`src/rtl/core_dout_tx_pkg.sv`:
```
// Shared definitions for the core result link (transmitter and output processor).
package core_dout_tx_pkg;

    localparam int INDEX_W       = 16;
    localparam int PKT_LEN_SHORT = 2;
    localparam int PKT_LEN_LONG  = 6;

    // Nibble field positions
    localparam int NIB_START_BIT = 0;   // in n0
    localparam int NIB_BC_BIT    = 0;   // in n1
    localparam int NIB_EQ_BIT    = 1;   // in n1

    localparam logic [3:0] NIB_START = 4'(1 << NIB_START_BIT);
    localparam logic [3:0] NIB_IDLE  = 4'h0;

    // Last value of the index-nibble counter in a long packet
    localparam logic [1:0] DATA_LAST = 2'(PKT_LEN_LONG - PKT_LEN_SHORT - 1);

    // FSM encodings
    localparam logic [1:0] ST_IDLE  = 2'd0;
    localparam logic [1:0] ST_START = 2'd1;
    localparam logic [1:0] ST_FLAGS = 2'd2;
    localparam logic [1:0] ST_DATA  = 2'd3;

    typedef struct packed {
        logic               equal;
        logic               batch_complete;
        logic [INDEX_W-1:0] index;
    } result_t;

    localparam int RESULT_W = $bits(result_t);

    function automatic logic [3:0] flags_nibble(input result_t r);
        logic [3:0] n;
        n             = 4'h0;
        n[NIB_EQ_BIT] = r.equal;
        n[NIB_BC_BIT] = r.batch_complete;
        return n;
    endfunction

    // Index nibbles go out most significant first: sel 0 -> index[15:12]
    function automatic logic [3:0] index_nibble(input logic [INDEX_W-1:0] idx,
                                                input logic [1:0]         sel);
        return idx[4*(3-int'(sel)) +: 4];
    endfunction

endpackage

```
`src/rtl/core_dout_tx_if.sv`:
```
// Result-write side and nibble-link side of the core transmitter.
interface core_dout_tx_if;
    import core_dout_tx_pkg::*;

    logic               wr_en;
    logic               equal;
    logic               batch_complete;
    logic [INDEX_W-1:0] index;
    logic               full;
    logic               idle;
    logic [3:0]         core_dout;
    logic               core_dout_ready;
    logic               err_cmd;
    logic               err_overflow;

    modport master (
        output wr_en, equal, batch_complete, index, core_dout_ready,
        input  full, idle, core_dout, err_cmd, err_overflow
    );

    modport slave (
        input  wr_en, equal, batch_complete, index, core_dout_ready,
        output full, idle, core_dout, err_cmd, err_overflow
    );

endinterface

```
`src/rtl/core_dout_tx_buf.sv`:
```
// First-word-fall-through FIFO holding pending comparator results.
module result_buf #(
    parameter int ADDR_BITS = 1,
    parameter int DATA_W    = 18
) (
    input  logic              CLK,
    input  logic              RST,
    input  logic              wr_en,
    input  logic [DATA_W-1:0] din,
    input  logic              rd_en,
    output logic [DATA_W-1:0] dout,
    output logic              empty,
    output logic              full
);
    localparam int DEPTH = 1 << ADDR_BITS;

    logic [DATA_W-1:0]  r_mem [DEPTH];
    logic [ADDR_BITS:0] r_wr_ptr;
    logic [ADDR_BITS:0] r_rd_ptr;
    logic               w_wr;
    logic               w_rd;

    // A pop frees a slot in the same cycle, so a write while full is taken if paired with a pop
    assign w_wr  = wr_en && (!full || rd_en);
    assign w_rd  = rd_en && !empty;
    assign empty = (r_wr_ptr == r_rd_ptr);
    assign full  = ({~r_wr_ptr[ADDR_BITS], r_wr_ptr[ADDR_BITS-1:0]} == r_rd_ptr);
    assign dout  = r_mem[r_rd_ptr[ADDR_BITS-1:0]];

    // Storage array, data only
    always_ff @(posedge CLK) begin
        if (w_wr) r_mem[r_wr_ptr[ADDR_BITS-1:0]] <= din;
    end

    // Read/write pointers with wrap bit
    always_ff @(posedge CLK) begin
        if (RST) begin
            r_wr_ptr <= '0;
            r_rd_ptr <= '0;
        end else begin
            if (w_wr) r_wr_ptr <= r_wr_ptr + 1'b1;
            if (w_rd) r_rd_ptr <= r_rd_ptr + 1'b1;
        end
    end

endmodule

```
`src/rtl/core_dout_tx.sv`:
```
// Core-side result transmitter: buffers results and serializes each one as a nibble packet.
module core_dout_tx
    import core_dout_tx_pkg::*;
#(
    parameter int BUF_ADDR_BITS = 1
) (
    input  logic           CLK,
    input  logic           RST,
    core_dout_tx_if.slave  bus
);
    result_t    w_wr_data;
    result_t    w_head;
    logic       w_valid_cmd;
    logic       w_push;
    logic       w_empty;
    logic       w_full;
    logic       w_launch;

    logic [1:0] r_state;
    logic [1:0] r_cnt;
    logic [3:0] r_dout;
    result_t    r_hold;
    logic       r_armed;
    logic       r_err_cmd;
    logic       r_err_overflow;

    assign w_valid_cmd = bus.equal || bus.batch_complete;
    assign w_push      = bus.wr_en && w_valid_cmd;
    assign w_wr_data   = '{equal: bus.equal, batch_complete: bus.batch_complete, index: bus.index};
    // Only start on a ready seen low since the last packet began
    assign w_launch    = (r_state == ST_IDLE) && !w_empty && bus.core_dout_ready && r_armed;

    result_buf #(
        .ADDR_BITS (BUF_ADDR_BITS),
        .DATA_W    (RESULT_W)
    ) u_buf (
        .CLK   (CLK),
        .RST   (RST),
        .wr_en (w_push),
        .din   (w_wr_data),
        .rd_en (w_launch),
        .dout  (w_head),
        .empty (w_empty),
        .full  (w_full)
    );

    // Packet sequencer: one nibble registered per cycle, 4'h0 between packets
    always_ff @(posedge CLK) begin
        if (RST) begin
            r_state <= ST_IDLE;
            r_cnt   <= 2'd0;
            r_dout  <= NIB_IDLE;
        end else begin
            case (r_state)
                ST_IDLE: begin
                    if (w_launch) begin
                        r_dout  <= NIB_START;
                        r_state <= ST_START;
                    end else begin
                        r_dout  <= NIB_IDLE;
                    end
                end
                ST_START: begin
                    r_dout  <= flags_nibble(r_hold);
                    r_state <= ST_FLAGS;
                end
                ST_FLAGS: begin
                    if (r_hold.equal) begin
                        r_dout  <= index_nibble(r_hold.index, 2'd0);
                        r_cnt   <= 2'd0;
                        r_state <= ST_DATA;
                    end else begin
                        r_dout  <= NIB_IDLE;
                        r_state <= ST_IDLE;
                    end
                end
                ST_DATA: begin
                    // r_cnt names the index nibble currently on the link
                    if (r_cnt == DATA_LAST) begin
                        r_dout  <= NIB_IDLE;
                        r_state <= ST_IDLE;
                    end else begin
                        r_dout  <= index_nibble(r_hold.index, r_cnt + 2'd1);
                        r_cnt   <= r_cnt + 2'd1;
                    end
                end
                default: begin
                    r_dout  <= NIB_IDLE;
                    r_state <= ST_IDLE;
                end
            endcase
        end
    end

    // Holding register for the packet in flight
    always_ff @(posedge CLK) begin
        if (w_launch) r_hold <= w_head;
    end

    // Armed: cleared on start nibble, re-armed by any sampled ready=0
    always_ff @(posedge CLK) begin
        if (RST)                       r_armed <= 1'b1;
        else if (w_launch)             r_armed <= 1'b0;
        else if (!bus.core_dout_ready) r_armed <= 1'b1;
    end

    // Sticky error flags
    always_ff @(posedge CLK) begin
        if (RST) begin
            r_err_cmd      <= 1'b0;
            r_err_overflow <= 1'b0;
        end else begin
            if (bus.wr_en && !w_valid_cmd)         r_err_cmd      <= 1'b1;
            if (w_push && w_full && !w_launch)     r_err_overflow <= 1'b1;
        end
    end

    assign bus.core_dout    = r_dout;
    assign bus.full         = w_full;
    assign bus.idle         = w_empty && (r_state == ST_IDLE);
    assign bus.err_cmd      = r_err_cmd;
    assign bus.err_overflow = r_err_overflow;

endmodule

```
`src/flat_wrapper.sv`:
```
// flat-port wrapper written by rule: the top's interface ports become plain ports
module core_dout_tx_flat import core_dout_tx_pkg::*;
#(
    parameter int BUF_ADDR_BITS = 1
)
  (CLK, RST, bus_wr_en, bus_equal, bus_batch_complete, bus_index, bus_core_dout_ready, bus_full, bus_idle, bus_core_dout, bus_err_cmd, bus_err_overflow);
  core_dout_tx_if bus_i ();
  input  logic CLK;
  input  logic RST;
  input wire logic [$bits(bus_i.wr_en)-1:0] bus_wr_en;
  input wire logic [$bits(bus_i.equal)-1:0] bus_equal;
  input wire logic [$bits(bus_i.batch_complete)-1:0] bus_batch_complete;
  input wire logic [$bits(bus_i.index)-1:0] bus_index;
  input wire logic [$bits(bus_i.core_dout_ready)-1:0] bus_core_dout_ready;
  output wire logic [$bits(bus_i.full)-1:0] bus_full;
  output wire logic [$bits(bus_i.idle)-1:0] bus_idle;
  output wire logic [$bits(bus_i.core_dout)-1:0] bus_core_dout;
  output wire logic [$bits(bus_i.err_cmd)-1:0] bus_err_cmd;
  output wire logic [$bits(bus_i.err_overflow)-1:0] bus_err_overflow;
  assign bus_i.wr_en = bus_wr_en;
  assign bus_i.equal = bus_equal;
  assign bus_i.batch_complete = bus_batch_complete;
  assign bus_i.index = bus_index;
  assign bus_i.core_dout_ready = bus_core_dout_ready;
  assign bus_full = bus_i.full;
  assign bus_idle = bus_i.idle;
  assign bus_core_dout = bus_i.core_dout;
  assign bus_err_cmd = bus_i.err_cmd;
  assign bus_err_overflow = bus_i.err_overflow;
  core_dout_tx #(.BUF_ADDR_BITS(BUF_ADDR_BITS)) u_core (.CLK(CLK), .RST(RST), .bus(bus_i));
endmodule
```
`config.mk`:
```
export PLATFORM = asap7
export DESIGN_NAME = core_dout_tx_flat
export DESIGN_NICKNAME = d
export VERILOG_FILES = /design/src/rtl/core_dout_tx_pkg.sv /design/src/rtl/core_dout_tx_if.sv /design/src/rtl/core_dout_tx_buf.sv /design/src/rtl/core_dout_tx.sv /design/src/flat_wrapper.sv
export SDC_FILE = /design/constraint.sdc
export NUM_CORES = 1
export LEC_CHECK = 0
export BUFFER_PORTS_ARGS = -buffer_cell BUFx3_ASAP7_75t_R
export CELL_PAD_IN_SITES_DETAIL_PLACEMENT = 0
export CELL_PAD_IN_SITES_GLOBAL_PLACEMENT = 2
export CORE_MARGIN = 0.75
export CORE_UTILIZATION = 37
export CORNER = BC
export CTS_BUF_LIST = BUFx4_ASAP7_75t_R
export DETAILED_ROUTE_END_ITERATION = 16
export GPL_ROUTABILITY_DRIVEN = 0
export GPL_TIMING_DRIVEN = 0
export PLACE_DENSITY = 0.85
export SYNTH_ARGS = -nofsm -noshare
export SYNTH_HDL_FRONTEND = slang
export SYNTH_SLANG_ARGS = --single-unit
```
`constraint.sdc`:
```
# times in ps, capacitances in fF
create_clock -name CLK -period 190 [get_ports CLK]
set_clock_uncertainty 20 [all_clocks]
set_input_delay 47.5 -clock CLK [delete_from_list [all_inputs] [get_ports CLK]]
set_output_delay 47.5 -clock CLK [all_outputs]
set_load 0.5 [all_outputs]
```
==> results.py, run 1 <==
metrics = {
    "synth": {
        "syn_area_per_cell_sq_um": 0.122,
        "yosysWarnings": 1,
        "synth_seq_cells": 69,
        "ys_seq_area_frac": 0.350,
        "synthTopCellsByArea": "DFFHQNx1 35%, AO21x1 9.6%, OA33x2 9.1%, AND3x1 7.5%, OR4x1 6.2%",
        "yosysTopAreaCellShare": 0.350,
        "synth_nets": 492,
        "synthCells": 470,
        "yosysTopAreaCell": "DFFHQNx1",
        "syn-cell-area_sq_um": 57.5,
        "synthDistinctLibCells": 32,
    },
    "layout": {
        "layout-drive-gt1-share": 0.404,
        "finalNonFillerCells": 625,
        "fill_cells": 809,
        "area_growth_pct": 17.5,
        "diodes": 0,
        "fin_area_sq_um": 67.6,
        "layout.nets": 552,
    },
    "global_route": {
        "grt_first_pass_wirelength_um": 2250,
        "grt_use_total": 0.0940,
        "grt_overflow_total": 0,
        "grt_max_degree": 12,
        "grt_pass1_vias": 4404,
    },
    "floorplanning": {
        "design.die.area_sq_um": 195,
        "die_x_um": 14.0,
        "start_util": 0.381,
        "std_cell_rows": 45,
        "die_h_um": 14.0,
        "ioPinCount": 30,
        "core_area_sq_um": 151,
    },
    "detailed_routing": {
        "wirelength_um": 1500,
        "drtPass1Iterations": 4,
        "vias": 4795,
        "drc": 0,
        "ant_nets": 0,
        "viasPerCell": 7.67,
        "initialDrtViolationCount": 127,
        "avgRoutedWirePerCell_um": 2.39,
    },
    "run_status": {
        "violations": "setup timing",
        "status": "finished with violations",
    },
    "placement": {
        "dpl.hpwl_um": 1040,
        "place_area_sq_um": 62.8,
        "port-buffer-count": 28,
        "numPlacedInstances": 588,
    },
    "pwr": {
        "clkPwrFrac": 0.090,
        "power-per-cell-area_mw_per_mm2": 56000,
        "sw_frac_of_total": 0.380,
        "p_comb_frac": 0.593,
        "power.switching_w": 0.00144,
        "ir_worst_vdd_uv": 10000,
        "internal_power_w": 0.00235,
        "seqPwrFrac": 0.317,
        "leakagePower_nw": 46.5,
    },
    "clocking": {
        "clock-sinks": 69,
        "clock_path_buffers": 2,
        "path_clk_slew_ps": 17,
        "cts-buffers-inserted": 9,
        "htree_levels": 3,
        "clockRootBuffer": "BUFx4",
        "clk_latency_ps": 47,
        "cts_tree": "done",
    },
    "timing": {
        "maxSlewViolCount": 0,
        "min_period_ps": 233,
        "finalCritPeriodShare": 1.23,
        "fmax_mhz": 4290,
        "max-slew-margin-rel": 0.813,
        "final-hold-violation-count": 0,
        "setup_viol": 38,
        "tightest_slew_ps": 59.9,
        "fin_tns_setup_ps": -574,
        "rsz0062_at_grt": "true",
        "fin_ws_ps": -43.3,
    },
    "worst_setup_path": {
        "crit_arrival_ps": 166,
        "critical_path.endpoint_type": "output pin",
        "critPathLaunchType": "flop",
        "path_max_fanout": 4,
        "worst_ep_required_time_ps": 123,
        "critical_path_class": "flop to output pin",
    },
    "hold_path": {
        "hold_path.class": "input pin to flop",
    },
    "run": {
        "maxCapViolCount": 0,
    },
}
## flip-flops by register name (all words and copies together), names as in the netlist
signal and flops:
u_core.u_buf.r_wr_ptr 2, u_core.r_armed 1, u_core.r_state 2, u_core.r_cnt 2, u_core.bus.err_cmd 1, u_core.u_buf.r_mem 36, u_core.bus.core_dout 4, u_core.r_hold 18
u_core.bus.err_overflow 1, u_core.u_buf.r_rd_ptr 2
## power groups by stage
stage	registers, W	logic [W]	clock network, W
5_1_grt	0.00121	0.00233	0.000361
6_report	0.00120	0.00224	0.000340
4_1_cts	0.00120	0.00216	0.000344
2_1_floorplan	0.00121	0.00174	0
3_3_place_gp	0.00123	0.00199	0
3_5_place_dp	0.00123	0.00200	0
## kinds of logic after synthesis
logic type | Yosys count | synth area share
flip-flops | 69 | 0.350
AND/OR/NAND/NOR | 145 | 0.236
AO/OA/AOI/OAI | 148 | 0.289
XOR/XNOR | 3 | 0.00862
buffers and inverters | 105 | 0.117
## routing by layer
| layer | routed length, um | global-route usage |
|---|---|---|
| M2 | 577 | 0.208 |
| M3 | 750 | 0.191 |
| M4 | 130 | 0.0265 |
| M5 | 38 | 0.0296 |
| M6 | 0 | 0 |
| M7 | 0 | 0 |
## layout by cell type (no fill, tap or decap), drive strengths merged, types with 2 or more instances in the layout
| cell type | instances |
|---|---|
| AOI21 | 21 |
| INV | 62 |
| AO32 | 2 |
| OA22 | 4 |
| XNOR2 | 2 |
| OR4 | 35 |
| OA33 | 36 |
| AND4 | 3 |
| AND3 | 59 |
| NOR2 | 6 |
| AO21 | 63 |
| AND2 | 22 |
| NAND2 | 10 |
| DFFHQN | 69 |
| OA211 | 5 |
| OAI21 | 2 |
| BUF | 108 |
| OR3 | 9 |
| OA21 | 12 |
## critical path: stages, from the launching register on
cell and delay [ps]:
DFFHQNx1 43, XOR2x2 30, NAND2x2 10, INVx3 10
BUFx6f 13, BUFx6f 10
## metrics by stage
stage | util | hold WS, ps | setup slack [ps] | power [W]
3_3_place_gp | 0.416 | 15.9 | -28.5 | 0.00322
6_report | 0.448 | 9.05 | -43.3 | 0.00378
5_1_grt | 0.448 | 6.50 | -50.8 | 0.00390
2_1_floorplan | - | 14.4 | -1.95 | 0.00295
3_5_place_dp | 0.416 | 16.3 | -28.1 | 0.00323
4_1_cts | 0.444 | 7.52 | -50.8 | 0.00370
## cells in the mapped netlist, drive strengths merged
library cell / count
DFFHQN: 69
AO21: 63
AND3: 59
INV: 56
BUF: 49
OA33: 36
OR4: 35
AND2: 22
AOI21: 21
OA21: 12
NAND2: 10
OR3: 9
NOR2: 6
OA211: 5
OA22: 4
AND4: 3
AO32: 2
OAI21: 2
XNOR2: 2
AO211: 1
AO221: 1
AOI22: 1
OR2: 1
XOR2: 1
## cell type report
class | count | area [sq um] | share of cell area
multi-input cells | 296 | 30.8 | 0.456
flip-flops and latches | 69 | 20.1 | 0.298
clock buffers | 10 | 1.02 | 0.0151
clock inverters | 6 | 0.365 | 0.00539
well taps | 90 | 2.62 | 0.0388
inverters | 56 | 2.51 | 0.0371
repair buffers | 50 | 4.78 | 0.0708
plain buffers | 48 | 5.29 | 0.0783
## path summary, 6_finish.rpt
kind / from / end / slack, ps / depth (start not counted)
max: u_core.u_buf.r_rd_ptr[1] / bus_full / -43 / 5
min: RST / u_core.r_state[1] / 9 / 3
max reg2reg: u_core.r_state[1] / u_core.u_buf.r_mem[0][16] / -17 / 8
min reg2reg: u_core.r_hold[14] / u_core.r_hold[14] / 16 / 1
## timing repair
action	CTS	global route
hold endpoints to repair	5	0
hold buffers	4	0
setup buffers	10	3
resized for setup	31	12
gates cloned	4	2
pin swaps	33	16
endpoints found under the setup margin	55	57
No activity file was read; power rests on OpenSTA's default activity.
==> run 2: changes to the inputs <==
--- a/config.mk
+++ b/config.mk
@@ -5,17 +5,18 @@
 export SDC_FILE = /design/constraint.sdc
 export NUM_CORES = 1
 export LEC_CHECK = 0
+export ABC_AREA = 1
 export BUFFER_PORTS_ARGS = -buffer_cell BUFx3_ASAP7_75t_R
 export CELL_PAD_IN_SITES_DETAIL_PLACEMENT = 0
 export CELL_PAD_IN_SITES_GLOBAL_PLACEMENT = 2
 export CORE_MARGIN = 0.75
-export CORE_UTILIZATION = 37
+export CORE_UTILIZATION = 38
 export CORNER = BC
 export CTS_BUF_LIST = BUFx4_ASAP7_75t_R
 export DETAILED_ROUTE_END_ITERATION = 16
 export GPL_ROUTABILITY_DRIVEN = 0
 export GPL_TIMING_DRIVEN = 0
-export PLACE_DENSITY = 0.85
+export PLACE_DENSITY = 0.84
 export SYNTH_ARGS = -nofsm -noshare
 export SYNTH_HDL_FRONTEND = slang
 export SYNTH_SLANG_ARGS = --single-unit
==> run 2 against run 1 <==
The flow still finishes with violations (setup timing). Largest cell class unchanged. Non-clock buffer count decreased by 5. Fmax increased by 4.8%. Final area increased by 0.54%. Flip-flop and latch count unchanged. Critical path depth decreased by 1. Power decreased by 38%. Sequential power decreased by 19%. Utilization increased by 2.3 points. Worst hold slack got worse by 5.2 ps. Synthesized cell count decreased by 13%.
==> results.py, run 2 <==
metrics = {
    "run_status": {
        "status": "finished with violations",
        "violations": "setup timing",
    },
    "synth": {
        "ys.flop_type": "DFFHQNx1",
        "yosysWarnings": 1,
        "yosys.area_share.simple": 0.338,
        "ys_async_sr_fraction": 0,
        "yosysTopAreaCellShare": 0.356,
        "synthAdderAreaFrac": 0,
        "yosysTopAreaCell": "DFFHQNx1",
        "synth_nets": 433,
        "synth_comb_area_leader": "simple AND/OR/NAND/NOR gates",
        "synthDistinctLibCells": 28,
        "syn-cell-area_sq_um": 56.6,
        "synthCells": 411,
        "ys_seq_area_frac": 0.356,
        "syn_area_per_cell_sq_um": 0.138,
        "synth_top_cells_by_count": "69 x DFFHQNx1, 58 x INVx1, 47 x NOR2x1",
        "synth_seq_cells": 69,
        "synthTopCellsByArea": "DFFHQNx1 36%, NAND3x2 9.3%, OAI21x1 9.1%, NOR2x1 7.3%, AO21x1 6.5%",
        "yosysMostFrequentCell": "DFFHQNx1",
        "synth_compound_area_frac": 0.194,
        "synth_xor_area_frac": 0.0204,
    },
    "global_route": {
        "grt_pass1_vias": 3384,
        "grt_overflow_total": 0,
        "grt_use_total": 0.0691,
        "grt_first_pass_wirelength_um": 1630,
        "grt_max_degree": 11,
    },
    "detailed_routing": {
        "avgRoutedWirePerCell_um": 1.72,
        "viasPerCell": 5.78,
        "initialDrtViolationCount": 78,
        "ant_nets": 0,
        "drtPass1Iterations": 3,
        "vias": 3355,
        "drc": 0,
        "wirelength_um": 997,
    },
    "timing": {
        "maxSlewViolCount": 0,
        "tightest_slew_ps": 73.2,
        "min_period_ps": 223,
        "rsz0062_at_grt": "true",
        "finalCritPeriodShare": 1.17,
        "final-hold-violation-count": 0,
        "setup_viol": 47,
        "fin_ws_ps": -32.6,
        "max-slew-margin-rel": 0.771,
        "fmax_mhz": 4490,
    },
    "layout": {
        "layout.nets": 510,
        "area_growth_pct": 20.1,
        "final_core_util": 0.471,
        "fin_area_sq_um": 67.9,
        "mostFrequentLayoutCells": "67 x DFFHQNx1, 54 x INVx1, 47 x NOR2x1",
        "largest_register_ffs": 36,
        "layout_commonest_cell": "DFFHQNx1",
        "layout-drive-gt1-share": 0.352,
        "diodes": 0,
    },
    "clocking": {
        "cts_tree": "done",
        "clock-sinks": 69,
        "clock_path_buffers": 2,
        "clk_latency_ps": 46,
        "htree_levels": 3,
        "clockRootBuffer": "BUFx4",
        "path_clk_slew_ps": 16,
        "cts-buffers-inserted": 9,
    },
    "worst_setup_path": {
        "timing.critical_path.buf_inv": 2,
        "cpLargestDelayFamily": "flip-flops",
        "critical_path_class": "flop to output pin",
        "crit_chain": "XNOR2x2, BUFx6f, NOR2x2, BUFx3",
        "cp_slowest_cell": "DFFHQNx1",
        "critPathMaxStageDelay_ps": 42,
        "worst_ep_required_time_ps": 123,
        "critical_path.endpoint_type": "output pin",
        "path_max_fanout": 3,
        "crit_arrival_ps": 155,
        "critPathLaunchType": "flop",
    },
    "placement": {
        "place_area_sq_um": 61.9,
        "dpl.hpwl_um": 723,
        "port-buffer-count": 28,
    },
    "pwr": {
        "total_power_w": 0.00234,
        "power-per-cell-area_mw_per_mm2": 34500,
        "leakagePower_nw": 43.4,
        "ir_worst_vdd_uv": 6900,
    },
    "floorplanning": {
        "core_area_sq_um": 144,
        "ioPinCount": 30,
        "design.die.area_sq_um": 188,
        "std_cell_rows": 44,
        "start_util": 0.392,
        "die_h_um": 13.7,
        "die_x_um": 13.7,
    },
    "hold_path": {
        "hold_path.class": "input pin to flop",
    },
    "run": {
        "maxCapViolCount": 0,
    },
}
## run 2: cell types whose count changed in the layout (fill, tap and decap cells not counted), moves of 19 or more
cell | previous run | this run
NAND3x2 | 0 | 19
OAI21x1 | 2 | 44
AND3x1 | 48 | 4
OA33x2 | 36 | 0
AND2x2 | 21 | 1
NAND2x2 | 3 | 23
NAND2x1 | 7 | 29
AO21x1 | 63 | 42
NOR2x1 | 6 | 47
OR4x1 | 35 | 1
## run 2: path summary, 6_finish.rpt
check                            from                   endpoint  slack (ps)  depth (start not counted)
min reg2reg  u_core.u_buf.r_mem[0][2]   u_core.u_buf.r_mem[0][2]          23                          3
max reg2reg  u_core.u_buf.r_rd_ptr[1]   u_core.u_buf.r_mem[1][0]         -19                          9
max          u_core.u_buf.r_wr_ptr[1]                   bus_full         -33                          4
min                         bus_equal  u_core.u_buf.r_mem[0][17]           4                          3
## run 2: layout make-up
cell class | count | area (sq um)
sequential | 69 | 20.1
clock inverter | 4 | 0.233
clock buffer | 11 | 1.12
fill | 724 | 76.4
tap | 88 | 2.57
buffer | 27 | 3.43
inverter | 58 | 2.61
multi-input combinational | 257 | 31.4
timing repair buffer | 66 | 6.37
## run 2: cell families (layout without fill, tap and decap cells)
group	after synthesis	in the layout
AND/OR/NAND/NOR	145	145
buffers and inverters	85	166
AO/OA/AOI/OAI	105	105
XOR/XNOR	7	7
flip-flops	69	69
## run 2: layer usage
layer,up-vias,part of all wire,wire (um),global-route usage
M1,1433,-,-,-
M5,0,0.029,29,0.0262
M6,0,0,0,0
M7,-,0,0,0
M2,1809,0.43,433,0.154
M4,30,0.032,32,0.0152
M3,83,0.50,501,0.140
## run 2: power breakdown
| part | internal, W | total, W | switching [W] |
|---|---|---|---|
| sequential | 0.000855 | 0.000972 | 0.000116 |
| clock | 0.000144 | 0.000335 | 0.000191 |
| combinational | 0.000482 | 0.00103 | 0.000552 |
## run 2: stage by stage
step | setup TNS, ps | hold slack [ps] | cells | worst slack (ps)
2_1_floorplan | -34.4 | 21.4 | 411 | -2.35
3_3_place_gp | -877 | 22.2 | 527 | -26.6
3_5_place_dp | -864 | 22.4 | 527 | -25.8
4_1_cts | -599 | 2.45 | 578 | -36.3
5_1_grt | -969 | 2.55 | 580 | -39.5
6_report | -651 | 3.87 | 580 | -32.6
## run 2: worst reg2reg max path, delay by kind of cell, from the launching register on
family	cells	stage delay (ps)
AOI/OAI and AO/OA	1	12
xor gates and xnor gates	1	29
and+or+nand+nor	3	27
buffers and inverters	4	70
DFF	1	42
## run 2: timing repair
action	4_1_cts	5_1_grt
endpoints found under the hold margin	38	0
resized for setup	27	17
pin swaps	4	7
gates cloned	4	1
setup endpoints to repair	45	58
setup buffers	13	1
hold buffers	19	0
